[config.mk]
export PLATFORM = asap7
export DESIGN_NAME = dffbank_ctrl_flat
export DESIGN_NICKNAME = d
export VERILOG_FILES = /design/src/rtl/dffbank_pkg.sv /design/src/rtl/dffbank_if.sv /design/src/rtl/dffbank_cell.sv /design/src/rtl/dffbank_ctrl.sv /design/src/flat_wrapper.sv
export SDC_FILE = /design/constraint.sdc
export NUM_CORES = 1
export LEC_CHECK = 0
export BUFFER_PORTS_ARGS = -buffer_cell BUFx2_ASAP7_75t_R
export CORE_ASPECT_RATIO = 1.25
export CORE_MARGIN = 1.5
export CORE_UTILIZATION = 40
export CORNER = BC
export CTS_BUF_LIST = BUFx16f_ASAP7_75t_R
export DETAILED_ROUTE_END_ITERATION = 16
export PLACE_DENSITY = 0.74
export SLEW_MARGIN = 20
export SYNTH_ARGS = -nofsm -noshare
export SYNTH_HDL_FRONTEND = slang
export SYNTH_SLANG_ARGS = --single-unit
[constraint.sdc]
# times in ps, capacitances in fF
create_clock -name clk -period 260 [get_ports clk]
set_clock_uncertainty 15 [all_clocks]
set_input_delay 39 -clock clk [delete_from_list [all_inputs] [get_ports clk]]
set_output_delay 39 -clock clk [all_outputs]
set_load 3 [all_outputs]
[src/rtl/dffbank_pkg.sv]
// Shared types for the flip-flop bank controller: cell op encodings and FSM states.
package dffbank_pkg;

  typedef enum logic [1:0] {
    OP_WRITE = 2'b00,
    OP_SET   = 2'b01,
    OP_CLR   = 2'b10,
    OP_READ  = 2'b11
  } op_e;

  typedef enum logic [1:0] {
    IDLE,
    APPLY,
    ACK
  } state_e;

endpackage

[src/rtl/dffbank_if.sv]
// Two-requester access bus for the flip-flop bank, plus the observable cell outputs.
interface dffbank_if #(
  parameter int unsigned NCELL = 8,
  parameter int unsigned AW    = 3
);
  logic             req0;
  logic [1:0]       op0;
  logic [AW-1:0]    addr0;
  logic             din0;
  logic             ack0;
  logic             req1;
  logic [1:0]       op1;
  logic [AW-1:0]    addr1;
  logic             din1;
  logic             ack1;
  logic             rdata;
  logic             err;
  logic [NCELL-1:0] q;
  logic [NCELL-1:0] qn;

  modport master (
    output req0, op0, addr0, din0, req1, op1, addr1, din1,
    input  ack0, ack1, rdata, err, q, qn
  );

  modport slave (
    input  req0, op0, addr0, din0, req1, op1, addr1, din1,
    output ack0, ack1, rdata, err, q, qn
  );
endinterface

[src/rtl/dffbank_cell.sv]
// Single D flip-flop cell with synchronous reset, set, clear and load (in that priority).
module dffbank_cell (
  input  logic clk_i,
  input  logic rst_i,
  input  logic set_i,
  input  logic clr_i,
  input  logic load_i,
  input  logic d_i,
  output logic q_o
);
  logic q_q;

  always_ff @(posedge clk_i) begin
    if (rst_i) begin
      q_q <= 1'b0;
    end else if (set_i) begin
      q_q <= 1'b1;
    end else if (clr_i) begin
      q_q <= 1'b0;
    end else if (load_i) begin
      q_q <= d_i;
    end
  end

  assign q_o = q_q;
endmodule

[src/rtl/dffbank_ctrl.sv]
// Arbitrated controller for a bank of NCELL flip-flop cells: IDLE -> APPLY -> ACK per transaction.
// Define DFFBANK_FIXPRI_EN for fixed priority (requester 0 wins ties); default is round-robin.
module dffbank_ctrl
  import dffbank_pkg::*;
#(
  parameter int unsigned NCELL = 8,
  parameter int unsigned AW    = 3
) (
  input logic      clk,
  input logic      r,
  dffbank_if.slave bus
);
  state_e           state_q;
  op_e              op_q;
  logic [AW-1:0]    addr_q;
  logic             din_q;
  logic             gnt_q;
  logic             ack0_q;
  logic             ack1_q;
  logic             rdata_q;
  logic             err_q;
  logic             grant1;
  logic             in_range;
  logic             cur_bit;
  logic             post_bit;
  logic [NCELL-1:0] q;
  logic [NCELL-1:0] set_v;
  logic [NCELL-1:0] clr_v;
  logic [NCELL-1:0] load_v;

`ifdef DFFBANK_FIXPRI_EN
  assign grant1 = bus.req1 & ~bus.req0;
`else
  logic rr_q;  // 1: requester 1 wins the next tie
  assign grant1 = bus.req1 & (~bus.req0 | rr_q);
`endif

  assign in_range = 32'(addr_q) < NCELL;

  always_comb begin
    cur_bit = 1'b0;
    for (int unsigned i = 0; i < NCELL; i++) begin
      if (addr_q == AW'(i)) cur_bit = q[i];
    end
  end

  // Value the addressed cell holds once APPLY completes, so rdata is registered with it.
  always_comb begin
    post_bit = cur_bit;
    case (op_q)
      OP_WRITE: post_bit = din_q;
      OP_SET:   post_bit = 1'b1;
      OP_CLR:   post_bit = 1'b0;
      default:  post_bit = cur_bit;
    endcase
  end

  for (genvar i = 0; i < NCELL; i++) begin : g_cell
    logic hit;
    assign hit       = (state_q == APPLY) && in_range && (addr_q == AW'(i));
    assign load_v[i] = hit && (op_q == OP_WRITE);
    assign set_v[i]  = hit && (op_q == OP_SET);
    assign clr_v[i]  = hit && (op_q == OP_CLR);

    dffbank_cell u_cell (
      .clk_i  (clk),
      .rst_i  (r),
      .set_i  (set_v[i]),
      .clr_i  (clr_v[i]),
      .load_i (load_v[i]),
      .d_i    (din_q),
      .q_o    (q[i])
    );
  end

  always_ff @(posedge clk) begin
    if (r) begin
      state_q <= IDLE;
      op_q    <= OP_WRITE;
      addr_q  <= '0;
      din_q   <= 1'b0;
      gnt_q   <= 1'b0;
      ack0_q  <= 1'b0;
      ack1_q  <= 1'b0;
      rdata_q <= 1'b0;
      err_q   <= 1'b0;
`ifndef DFFBANK_FIXPRI_EN
      rr_q    <= 1'b0;
`endif
    end else begin
      case (state_q)
        IDLE: begin
          if (bus.req0 | bus.req1) begin
            gnt_q   <= grant1;
            op_q    <= op_e'(grant1 ? bus.op1 : bus.op0);
            addr_q  <= grant1 ? bus.addr1 : bus.addr0;
            din_q   <= grant1 ? bus.din1 : bus.din0;
`ifndef DFFBANK_FIXPRI_EN
            rr_q    <= ~grant1;
`endif
            state_q <= APPLY;
          end
        end
        APPLY: begin
          rdata_q <= in_range & post_bit;
          err_q   <= ~in_range;
          ack0_q  <= ~gnt_q;
          ack1_q  <= gnt_q;
          state_q <= ACK;
        end
        ACK: begin
          ack0_q  <= 1'b0;
          ack1_q  <= 1'b0;
          state_q <= IDLE;
        end
        default: state_q <= IDLE;
      endcase
    end
  end

  assign bus.ack0  = ack0_q;
  assign bus.ack1  = ack1_q;
  assign bus.rdata = rdata_q;
  assign bus.err   = err_q;
  assign bus.q     = q;
  assign bus.qn    = ~q;
endmodule
[src/flat_wrapper.sv]
// flat-port wrapper written by rule: the top's interface ports become plain ports
module dffbank_ctrl_flat import dffbank_pkg::*;
#(
  parameter int unsigned NCELL = 8,
  parameter int unsigned AW    = 3
)
  (clk, r, bus_req0, bus_op0, bus_addr0, bus_din0, bus_req1, bus_op1, bus_addr1, bus_din1, bus_ack0, bus_ack1, bus_rdata, bus_err, bus_q, bus_qn);
  dffbank_if #(.NCELL(NCELL), .AW(AW)) bus_i ();
  input logic clk;
  input logic r;
  input wire logic [$bits(bus_i.req0)-1:0] bus_req0;
  input wire logic [$bits(bus_i.op0)-1:0] bus_op0;
  input wire logic [$bits(bus_i.addr0)-1:0] bus_addr0;
  input wire logic [$bits(bus_i.din0)-1:0] bus_din0;
  input wire logic [$bits(bus_i.req1)-1:0] bus_req1;
  input wire logic [$bits(bus_i.op1)-1:0] bus_op1;
  input wire logic [$bits(bus_i.addr1)-1:0] bus_addr1;
  input wire logic [$bits(bus_i.din1)-1:0] bus_din1;
  output wire logic [$bits(bus_i.ack0)-1:0] bus_ack0;
  output wire logic [$bits(bus_i.ack1)-1:0] bus_ack1;
  output wire logic [$bits(bus_i.rdata)-1:0] bus_rdata;
  output wire logic [$bits(bus_i.err)-1:0] bus_err;
  output wire logic [$bits(bus_i.q)-1:0] bus_q;
  output wire logic [$bits(bus_i.qn)-1:0] bus_qn;
  assign bus_i.req0 = bus_req0;
  assign bus_i.op0 = bus_op0;
  assign bus_i.addr0 = bus_addr0;
  assign bus_i.din0 = bus_din0;
  assign bus_i.req1 = bus_req1;
  assign bus_i.op1 = bus_op1;
  assign bus_i.addr1 = bus_addr1;
  assign bus_i.din1 = bus_din1;
  assign bus_ack0 = bus_i.ack0;
  assign bus_ack1 = bus_i.ack1;
  assign bus_rdata = bus_i.rdata;
  assign bus_err = bus_i.err;
  assign bus_q = bus_i.q;
  assign bus_qn = bus_i.qn;
  dffbank_ctrl #(.NCELL(NCELL), .AW(AW)) u_core (.clk(clk), .r(r), .bus(bus_i));
endmodule
Yosys cells after proc, flatten, opt, wreduce, memory -nomap -nowiden:

Cells that the tools add are included.
Widths: inputs -> output; s select.

* logic and storage cells: 121
* bits of input ports: 16
* flip-flop bits (word level): 21
* output and inout port bits: 20

* equality and inequality tests: 12
* multiplexer cells: 40
* bitwise operators: 7
* reductions and logical operators: 45

Operator list (number)
* $mux 1: 33
* $logic_and 1x1->1: 32
* $reduce_bool 3->1: 8
* $eq 3x3->1 const B: 4
* $not 8->8: 1
* $eq 3x2->1 const B: 2
* $eq 2x1->1 const B: 2
* $eq 2x2->1 const B: 2
* $logic_not 2->1: 2
* $mux 2: 2
* $pmux 1 s2: 2
* $pmux 2 s2: 1
* $eq 3x1->1 const B: 1
* $logic_not 3->1: 1
* $mux 3: 1
* $not 1->1: 3
* $pmux 1 s3: 1
* $ne 2x1->1 const B: 1
* $or 1x1->1: 2
* $reduce_and 2->1: 1
* $reduce_bool 2->1: 1
* $and 1x1->1: 1

Depth between registers and ports, before layout:

Gate-level depths: netlist of the first run.

* word-level depth: 10
* gate-level depth with buffers: 5
* mapped depth without buffers: 5

Modules after synthesis:

A second synthesis of the first run with hierarchy kept.

* cell total of the unflattened synthesis: 184
* area, all modules: 20.543 um^2

Modules (own cells, without submodules)
* dffbank_ctrl: times used 1, area each 14.478 um^2, cells each 128
* dffbank_cell: times used 8, area each 0.758 um^2, cells each 7

Worst setup path after synthesis of the first run:

No wires, ideal clock.

* path type: register to register
* from: register u_core.state_q[1]
* to: register u_core.g_cell[5].u_cell.q_q
* buffers on the path: 0
* setup slack: 84.2 ps
* data required time: 229.6 ps
* arrival: 145.5 ps
* setup time: 15.4 ps
* stages on the path, launching flop included: 6
* cells stage by stage: DFFHQNx1 > INVx1 > OR4x2 > OR4x1 > OA21x2 > NOR2x2

* word-level cells in the longest chain between the ends: 5
* elaborated cells on any way between the ends: 8

RTL lines
* start, declared: line dffbank_ctrl.sv:13 `state_e state_q;`
* start signal, assigned: line dffbank_ctrl.sv:78 `state_q <= IDLE;`
* start signal, assigned: line dffbank_ctrl.sv:101 `state_q <= APPLY;`
* start signal, assigned: line dffbank_ctrl.sv:109 `state_q <= ACK;`
* $eq 2x1->1 (*): line dffbank_ctrl.sv:60 `assign hit = (state_q == APPLY) && in_range && (addr_q == AW'(i));`
* $logic_and 1x1->1 (*): line dffbank_ctrl.sv:60
* $logic_and 1x1->1: line dffbank_ctrl.sv:63 `assign clr_v[i] = hit && (op_q == OP_CLR);`
* $mux 1: line dffbank_cell.sv:18 `end else if (clr_i) begin`
* $mux 1: line dffbank_cell.sv:16 `end else if (set_i) begin`
* end signal, assigned: line dffbank_cell.sv:21 `q_q <= d_i;`
* end, declared: line dffbank_cell.sv:11 `logic q_q;`

Every way passes the cells marked *; elsewhere a longest branch is shown, timed or not.
A chain may end at the register's enable or synchronous reset.

Worst setup path in the final report of the first run:

* from: register u_core.addr_q[0]
* to: register u_core.rdata_q (netlist: u_core.bus.rdata)

* word-level cells in the longest chain between the ends: 10
* elaborated cells on any way between the ends: 17

RTL lines
* start, declared: line dffbank_ctrl.sv:15 `logic [AW-1:0] addr_q;`
* start signal, assigned: line dffbank_ctrl.sv:96 `addr_q <= grant1 ? bus.addr1 : bus.addr0;`
* $logic_not 3->1: line dffbank_ctrl.sv:43 `if (addr_q == AW'(i)) cur_bit = q[i];`
* $mux 1 (7 in a row): line dffbank_ctrl.sv:43
* $mux 1 (*): line dffbank_ctrl.sv:43
* $pmux 1 s3 (*): line dffbank_ctrl.sv:50 `case (op_q)`
* end signal, assigned: line dffbank_ctrl.sv:105 `rdata_q <= in_range & post_bit;`
* end, declared: line dffbank_ctrl.sv:20 `logic rdata_q;`

Marked as above.

==> results of run 1 <==
## synth_stat cells (4+ instances only)
cell and count:
DFFHQNx1 21, INVx1 17, AND2x2 14, AO21x1 13
BUFx2 12, NAND2x1 10, OA211x2 8, AND4x1 6
OA21x2 6, NOR2x1 5, OR3x1 5, AND3x1 4
## cells by family after synthesis
family / count (synthesis) / synth area share [%]
AND/OR/NAND/NOR: 54 / 29.1
AO/OA/AOI/OAI: 38 / 23.9
buffers and inverters: 35 / 11.5
flip-flops: 21 / 34.3
XOR/XNOR: 1 / 0.899
other: 1 / 0.245
## where the power goes
| group | leakage [nW] | switching, mW | total [mW] | internal [mW] |
|---|---|---|---|---|
| registers | 3.42 | 0.0123 | 0.147 | 0.135 |
| logic | 9.65 | 0.0378 | 0.0751 | 0.0374 |
| clock network | 1.01 | 0.0481 | 0.155 | 0.107 |
## sequential cells by signal, summed over array words and instances (netlist names)
signal	flops
u_core.g_cell.u_cell.q_o	8
u_core.op_q	2
u_core.state_q	2
u_core.bus.ack0	1
u_core.addr_q	3
u_core.bus.ack1	1
u_core.bus.rdata	1
u_core.gnt_q	1
u_core.din_q	1
u_core.rr_q	1
## how the worst max path moves through the flow
| stage | to | cells past startpoint | slack [ps] | start |
|---|---|---|---|---|
| 6_report | u_core.bus.rdata$_SDFFE_PP0P_ | 5 | 62 | u_core.addr_q[0]$_SDFFE_PP0P_ |
| 5_1_grt | u_core.bus.rdata$_SDFFE_PP0P_ | 5 | 57 | u_core.addr_q[0]$_SDFFE_PP0P_ |
| 4_1_cts | u_core.bus.rdata$_SDFFE_PP0P_ | 5 | 64 | u_core.addr_q[0]$_SDFFE_PP0P_ |
| 3_5_place_dp | u_core.bus.rdata$_SDFFE_PP0P_ | 5 | 68 | u_core.addr_q[0]$_SDFFE_PP0P_ |
| 3_3_place_gp | u_core.bus.rdata$_SDFFE_PP0P_ | 5 | 70 | u_core.addr_q[0]$_SDFFE_PP0P_ |
| 2_1_floorplan | u_core.g_cell[5].u_cell.q_o$_SDFFE_PP0P_ | 5 | 84 | u_core.state_q[1]$_SDFFE_PP0P_ |
## metal layers
metal / global-route usage [%] / part of all wire, %
M6: 0 / 0
M4: 1.78 / 8.4
M7: 0 / 0
M3: 8.98 / 49
M2: 8.66 / 38
M5: 2.01 / 4.3
## area by class of cell
cell class | count | area (sq um)
clock buffers | 3 | 0.962
well taps | 54 | 1.57
clock inverters | 1 | 0.0583
multi-input cells | 93 | 9.61
inverters | 20 | 0.919
repair buffers | 35 | 2.57
tie cells | 1 | 0.0437
fillers | 223 | 21.4
flip-flops and latches | 21 | 6.12
## critical path: cells and delay by family (launching register included)
family                 cells  cell delay, ps
AO/OA/AOI/OAI              4              77
buffers and inverters      1              25
flip-flops                 1              66
## stage by stage
stage               worst slack, ps  hold slack [ps]  instances  cell area [sq um]
floorplan                      84.2             25.8        150               17.8
global placement               70.2             27.5        224               20.8
detailed placement             68.0             28.0        224               20.8
CTS                            63.9             19.8        228               21.9
global route                   57.4             20.7        228               21.9
finish                         61.5             18.9        228               21.9
==> flow_summary_export.csv, run 1 <==
group,metric,value,unit
outcome,status,"completed",
cts,cts.path.max_buffers,2,
route,dr_wl_m4,27,um
cts,clock_sinks,21,
cells_and_area,final_common_cell,"BUFx2",
floorplan,die_x,8.97,um
route,wire_per_inst,1.41,um
cells_and_area,nets,191,
cts,hold_buffers,0,
global_routing,grt_max_degree,16,
worst_setup_path,critPathRequiredTime,260,ps
synthesis,yosys.area.top_type,"DFFHQNx1",
synthesis,ys.flop_type,"DFFHQNx1",
floorplan,fp.dieH,10.5,um
worst_setup_path,max_stage_delay,66,ps
synthesis,avgSynthCellArea,0.119,sq um
synthesis,synth_nets,166,
worst_setup_path,rrSetupSlack,62,ps
synthesis,postSynthCellCount,150,
sta,fin_crit_sh,76.3,%
floorplan,dieArea,93.9,sq um
cells_and_area,syn2layout_area_growth,22.6,%
synthesis,synth-seq-cells,21,
synthesis,synthTopCellsByArea,"DFFHQNx1, AND2x2, AO21x1, OA211x2, BUFx2",
placement,routabilityCongestion,0.496,
cells_and_area,diodes,0,
synthesis,ys_seq_area_share,34.3,%
route,vias,1304,
route,m3_length,158,um
sta,rsz0062_at_grt,"no",
placement,port_buffers,34,
cts,htreeDepth,1,
flow_run,maxCapViolations,0,
synthesis,ys_warn_count,1,
power_and_ir_drop,power.total,377,uW
cts,root_buffer,"BUFx16f",
cts,cts_buffers,3,
cells_and_area,drive_above_1_share,46.6,%
min_path,hold_depth,2,
floorplan,coreArea,43.3,sq um
worst_setup_path,worstPathMaxFanout,13,
worst_setup_path,worstSetupPathType,"reg2reg",
power_and_ir_drop,pwr_density_cell,17200,nW/um^2
worst_setup_path,r2r-end,"u_core.bus.rdata$_SDFFE_PP0P_",
worst_setup_path,reg2regPathDepth,5,
route,dr.first_iter.drc_count,18,
synthesis,synth_cell_types,31,
cells_and_area,layout_common_cells,"BUFx2, DFFHQNx1, INVx1",
cts,clk_pin_slew,9,ps
route,totalWireLength,322,um
worst_setup_path,worstPathCellList,"INVx2, OA211x2, AO221x1, AO21x1, AOI221x1",
route,first_pass_iters,3,
sta,setup_viol,0,
worst_setup_path,crit-reg2reg-launch,"u_core.addr_q[0]$_SDFFE_PP0P_",
global_routing,grt_use_total,4.41,%
sta,slew_headroom,74.4,%
min_path,hold_start,"r",
worst_setup_path,crit_path_start_kind,"flip-flop",
min_path,hold_end,"u_core.g_cell[6].u_cell.q_o$_SDFFE_PP0P_",
power_and_ir_drop,vdd_drop_max,3.91,mV
cells_and_area,final_util,50.5,%
worst_setup_path,crit_path_top_delay_cell,"DFFHQNx1",
cts,cts_resized,0,
global_routing,gr-total-overflow,0,
sta,fmax,5.04,GHz
synthesis,async_flop_share,0,%
worst_setup_path,cp-end-kind,"flip-flop",
power_and_ir_drop,leakage,14.1,nW
route,viasPerCell,5.72,
route,wl_m2,122,um
cts,post-cts-setup-buffers,0,
global_routing,grt_pass1_wl,536,um
synthesis,synth_top_area_share,34.3,%
sta,hold_violations,0,
route,ant_nets,0,
sta,worstMarginPinSlew,81.8,ps
sta,fin_setup_tns,0,ps
min_path,min_path_type,"in2reg",
sta,drv_slew,0,
floorplan,rows,27,
cts,worstSkewPairLatency,29,ps
global_routing,grt_pass1_vias,1276,
route,drcViolationCount,0,
floorplan,start_util,41.2,%
worst_setup_path,timing.critical_path.arrival,199,ps
synthesis,syn_area,17.8,sq um
floorplan,boundaryPins,36,
sta,fin_crit,198,ps
cts,cts_tree,"built",
placement,dp_hpwl,261,um
(Power assumes the default switching activity.)
==> run 2: changes to the inputs <==
--- a/config.mk
+++ b/config.mk
@@ -5,6 +5,7 @@
 export SDC_FILE = /design/constraint.sdc
 export NUM_CORES = 1
 export LEC_CHECK = 0
+export ABC_AREA = 1
 export BUFFER_PORTS_ARGS = -buffer_cell BUFx2_ASAP7_75t_R
 export CORE_ASPECT_RATIO = 1.25
 export CORE_MARGIN = 1.5
@@ -12,7 +13,7 @@
 export CORNER = BC
 export CTS_BUF_LIST = BUFx16f_ASAP7_75t_R
 export DETAILED_ROUTE_END_ITERATION = 16
-export PLACE_DENSITY = 0.74
+export PLACE_DENSITY = 0.76
 export SLEW_MARGIN = 20
 export SYNTH_ARGS = -nofsm -noshare
 export SYNTH_HDL_FRONTEND = slang
==> constraint.sdc (replaced) <==
# times in ps, capacitances in fF
create_clock -name clk -period 180 [get_ports clk]
set_clock_uncertainty 15 [all_clocks]
set_input_delay 27 -clock clk [delete_from_list [all_inputs] [get_ports clk]]
set_output_delay 27 -clock clk [all_outputs]
set_load 3 [all_outputs]
==> run 2 against run 1 <==
Via count down 2.6%. Critical path depth is 1 higher. Combinational power grew 54%. Sequential cell count is the same. Power rose by 45%. Utilization rose by 2.0 points. Non-clock buffer count increased by 6. Sequential power is 39% higher. Critical path type unchanged. Register-to-register slack got worse by 37 ps. Sequential share of layout area decreased by 1.1 points. Synthesized area up 0.90%. Highest routed layer unchanged.
==> flow_summary_export.csv, run 2 <==
group,metric,value,unit
worst_setup_path,rrSetupSlack,24,ps
synthesis,async_flop_share,0,%
route,dr_wl_m4,21,um
outcome,status,"completed",
worst_setup_path,crit_family,"flip-flops",
synthesis,ys_warn_count,1,
cts,root_buffer,"BUFx16f",
synthesis,avgSynthCellArea,0.116,sq um
power_and_ir_drop,p_seq_share,37.5,%
worst_setup_path,cp-end-kind,"flip-flop",
synthesis,postSynthCellCount,155,
sta,fin_crit,156,ps
route,totalWireLength,306,um
synthesis,synth-seq-cells,21,
cells_and_area,nFillCells,249,
floorplan,start_util,41.5,%
route,m3_length,146,um
global_routing,grt_use_m2,8.23,%
global_routing,gr-total-overflow,0,
route,drcViolationCount,0,
synthesis,synth_cell_types,22,
synthesis,ys_seq_area_share,34.0,%
floorplan,fp.dieH,10.5,um
cts,cts_resized,0,
sta,worstMarginPinSlew,63.6,ps
power_and_ir_drop,leakage,13.3,nW
worst_setup_path,max_stage_delay,39,ps
floorplan,boundaryPins,36,
sta,fin_crit_sh,86.6,%
sta,fin_setup_tns,0,ps
power_and_ir_drop,clkPwrFrac,41.3,%
route,dr.first_iter.drc_count,14,
cells_and_area,largest_register_ffs,8,
cells_and_area,final_common_cell,"BUFx2",
placement,routabilityCongestion,0.481,
power_and_ir_drop,power.internal,396,uW
cts,clock_sinks,21,
cells_and_area,diodes,0,
cells_and_area,multi_input_area,9.35,sq um
worst_setup_path,crit-reg2reg-launch,"u_core.state_q[0]$_SDFFE_PP0P_",
worst_setup_path,reg2regPathDepth,6,
synthesis,syn_area,18.0,sq um
worst_setup_path,worst-path-buf-inv,2,
global_routing,grt_use_total,4.24,%
floorplan,dieArea,94.5,sq um
synthesis,synthTopCellsByArea,"DFFHQNx1, AOI21x1, NAND2x1, INVx1, AOI221x1",
cts,cts.path.max_buffers,2,
power_and_ir_drop,power_frac_comb,21.2,%
sta,setup_viol,0,
worst_setup_path,timing.critical_path.arrival,158,ps
route,ant_nets,0,
cts,hold_buffers,0,
global_routing,grt_max_degree,13,
placement,pre_cts_slack,22.0,ps
cts,clk_pin_slew,8,ps
route,wl_m2,119,um
global_routing,grt_pass1_vias,1270,
min_path,min_path_type,"in2reg",
worst_setup_path,worstPathMaxFanout,10,
floorplan,coreArea,43.3,sq um
global_routing,top_usage_layer,"M3",
placement,post-place-cells,237,
cells_and_area,drive_above_1_share,35.3,%
cts,post-cts-setup-buffers,0,
worst_setup_path,worstPathCellList,"INVx1, NAND2x1, INVx2, AND2x2, AO21x1, AOI21x1",
cells_and_area,instances_no_fill,241,
worst_setup_path,critPathRequiredTime,182,ps
global_routing,grt_use_m4,1.47,%
route,vias,1270,
min_path,hold_start,"r",
cts,htreeDepth,1,
route,wire_per_inst,1.27,um
route,first_pass_iters,2,
cells_and_area,layout_common_cells,"BUFx2, INVx1, DFFHQNx1",
cells_and_area,syn2layout_area_growth,26.3,%
sta,hold_violations,0,
cts,cts_buffers,3,
floorplan,rows,27,
power_and_ir_drop,power.switching,149,uW
synthesis,synth_top_area_share,34.0,%
route,viasPerCell,5.27,
min_path,hold_end,"u_core.bus.ack1$_SDFFE_PP0P_",
sta,final.setup.worst_slack,24.2,ps
sta,rsz0062_at_grt,"no",
min_path,hold_depth,2,
cells_and_area,regArea,6.12,sq um
worst_setup_path,worstSetupPathType,"reg2reg",
cts,worstSkewPairLatency,28,ps
worst_setup_path,crit_path_top_delay_cell,"DFFHQNx1",
placement,dp_hpwl,263,um
global_routing,m3_usage,8.57,%
power_and_ir_drop,pwr_density_cell,24000,nW/um^2
worst_setup_path,r2r-end,"u_core.g_cell[3].u_cell.q_o$_SDFFE_PP0P_",
synthesis,ys.flop_type,"DFFHQNx1",
sta,drv_slew,0,
worst_setup_path,crit_path_start_kind,"flip-flop",
sta,fmax,6.42,GHz
synthesis,synth.most_common_cell,"INVx1",
global_routing,grt_pass1_wl,519,um
sta,slew_headroom,80.1,%
cts,cts_tree,"built",
placement,port_buffers,34,
cells_and_area,nets,204,
floorplan,die_x,9.00,um
power_and_ir_drop,vdd_drop_max,6.36,mV
synthesis,synth_commonest_cells,"INVx1, DFFHQNx1, NAND2x1, AOI21x1",
synthesis,yosys.area.top_type,"DFFHQNx1",
flow_run,maxCapViolations,0,
power_and_ir_drop,switching_share,27.4,%
synthesis,synth_nets,171,
==> run 2: logic make-up (layout without fill, tap and decap cells) <==
logic type	count (synthesis)	after routing	share of synthesized area (%)
compound gates	47	47	31.6
buf+inv	46	78	13.8
simple gates	40	40	20.3
flops	21	21	34.0
other cells	1	1	0.243
==> run 2: power by group through the flow <==
stage          logic (mW)  registers (mW)  clock network [mW]
2_1_floorplan      0.0897           0.210                   0
3_3_place_gp        0.116           0.208                   0
3_5_place_dp        0.116           0.208                   0
4_1_cts             0.117           0.204               0.226
5_1_grt             0.122           0.205               0.231
6_report            0.116           0.204               0.225
==> run 2: how the worst max path moves through the flow <==
stage	cells past startpoint	start	slack, ps	to
final	6	u_core.state_q[0]$_SDFFE_PP0P_	24	u_core.g_cell[3].u_cell.q_o$_SDFFE_PP0P_
after global placement	6	u_core.state_q[0]$_SDFFE_PP0P_	22	u_core.g_cell[0].u_cell.q_o$_SDFFE_PP0P_
after floorplan	6	u_core.addr_q[2]$_SDFFE_PP0P_	11	u_core.bus.rdata$_SDFFE_PP0P_
after global routing	6	u_core.state_q[0]$_SDFFE_PP0P_	18	u_core.g_cell[3].u_cell.q_o$_SDFFE_PP0P_
after CTS	6	u_core.state_q[0]$_SDFFE_PP0P_	24	u_core.g_cell[3].u_cell.q_o$_SDFFE_PP0P_
after detailed placement	6	u_core.state_q[0]$_SDFFE_PP0P_	22	u_core.g_cell[0].u_cell.q_o$_SDFFE_PP0P_
==> run 2: worst reg2reg max path: stages (launching register included) <==
cell,delay (ps)
DFFHQNx1,39
INVx1,13
NAND2x1,14
INVx2,17
AND2x2,22
AO21x1,17
AOI21x1,9
==> run 2: per-layer routing <==
| metal | share of wire (%) | vias to the layer above |
|---|---|---|
| M7 | 0 | - |
| M6 | 0 | 0 |
| M5 | 5.9 | 0 |
| M4 | 6.9 | 18 |
| M3 | 48 | 50 |
| M2 | 39 | 646 |
| M1 | - | 556 |
==> run 2: area by class of cell <==
type | count | area share, %
tap | 54 | 6.93
inverter | 33 | 6.68
multi-input combinational | 87 | 41.1
timing repair buffer | 41 | 13.6
clock inverter | 1 | 0.257
clock buffer | 3 | 4.24
sequential | 21 | 27.0
tie | 1 | 0.193
==> run 2: metrics by stage <==
stage / instance area (sq um) / util, % / total power [mW] / hold WS (ps)
final: 22.7 / 52.5 / 0.545 / 2.08
after global routing: 22.7 / 52.5 / 0.558 / 1.96
after detailed placement: 21.7 / 50.1 / 0.325 / 27.5
after floorplan: 18.0 / - / 0.300 / 20.2
after global placement: 21.7 / 50.1 / 0.324 / 27.5
after CTS: 22.7 / 52.5 / 0.547 / 1.37
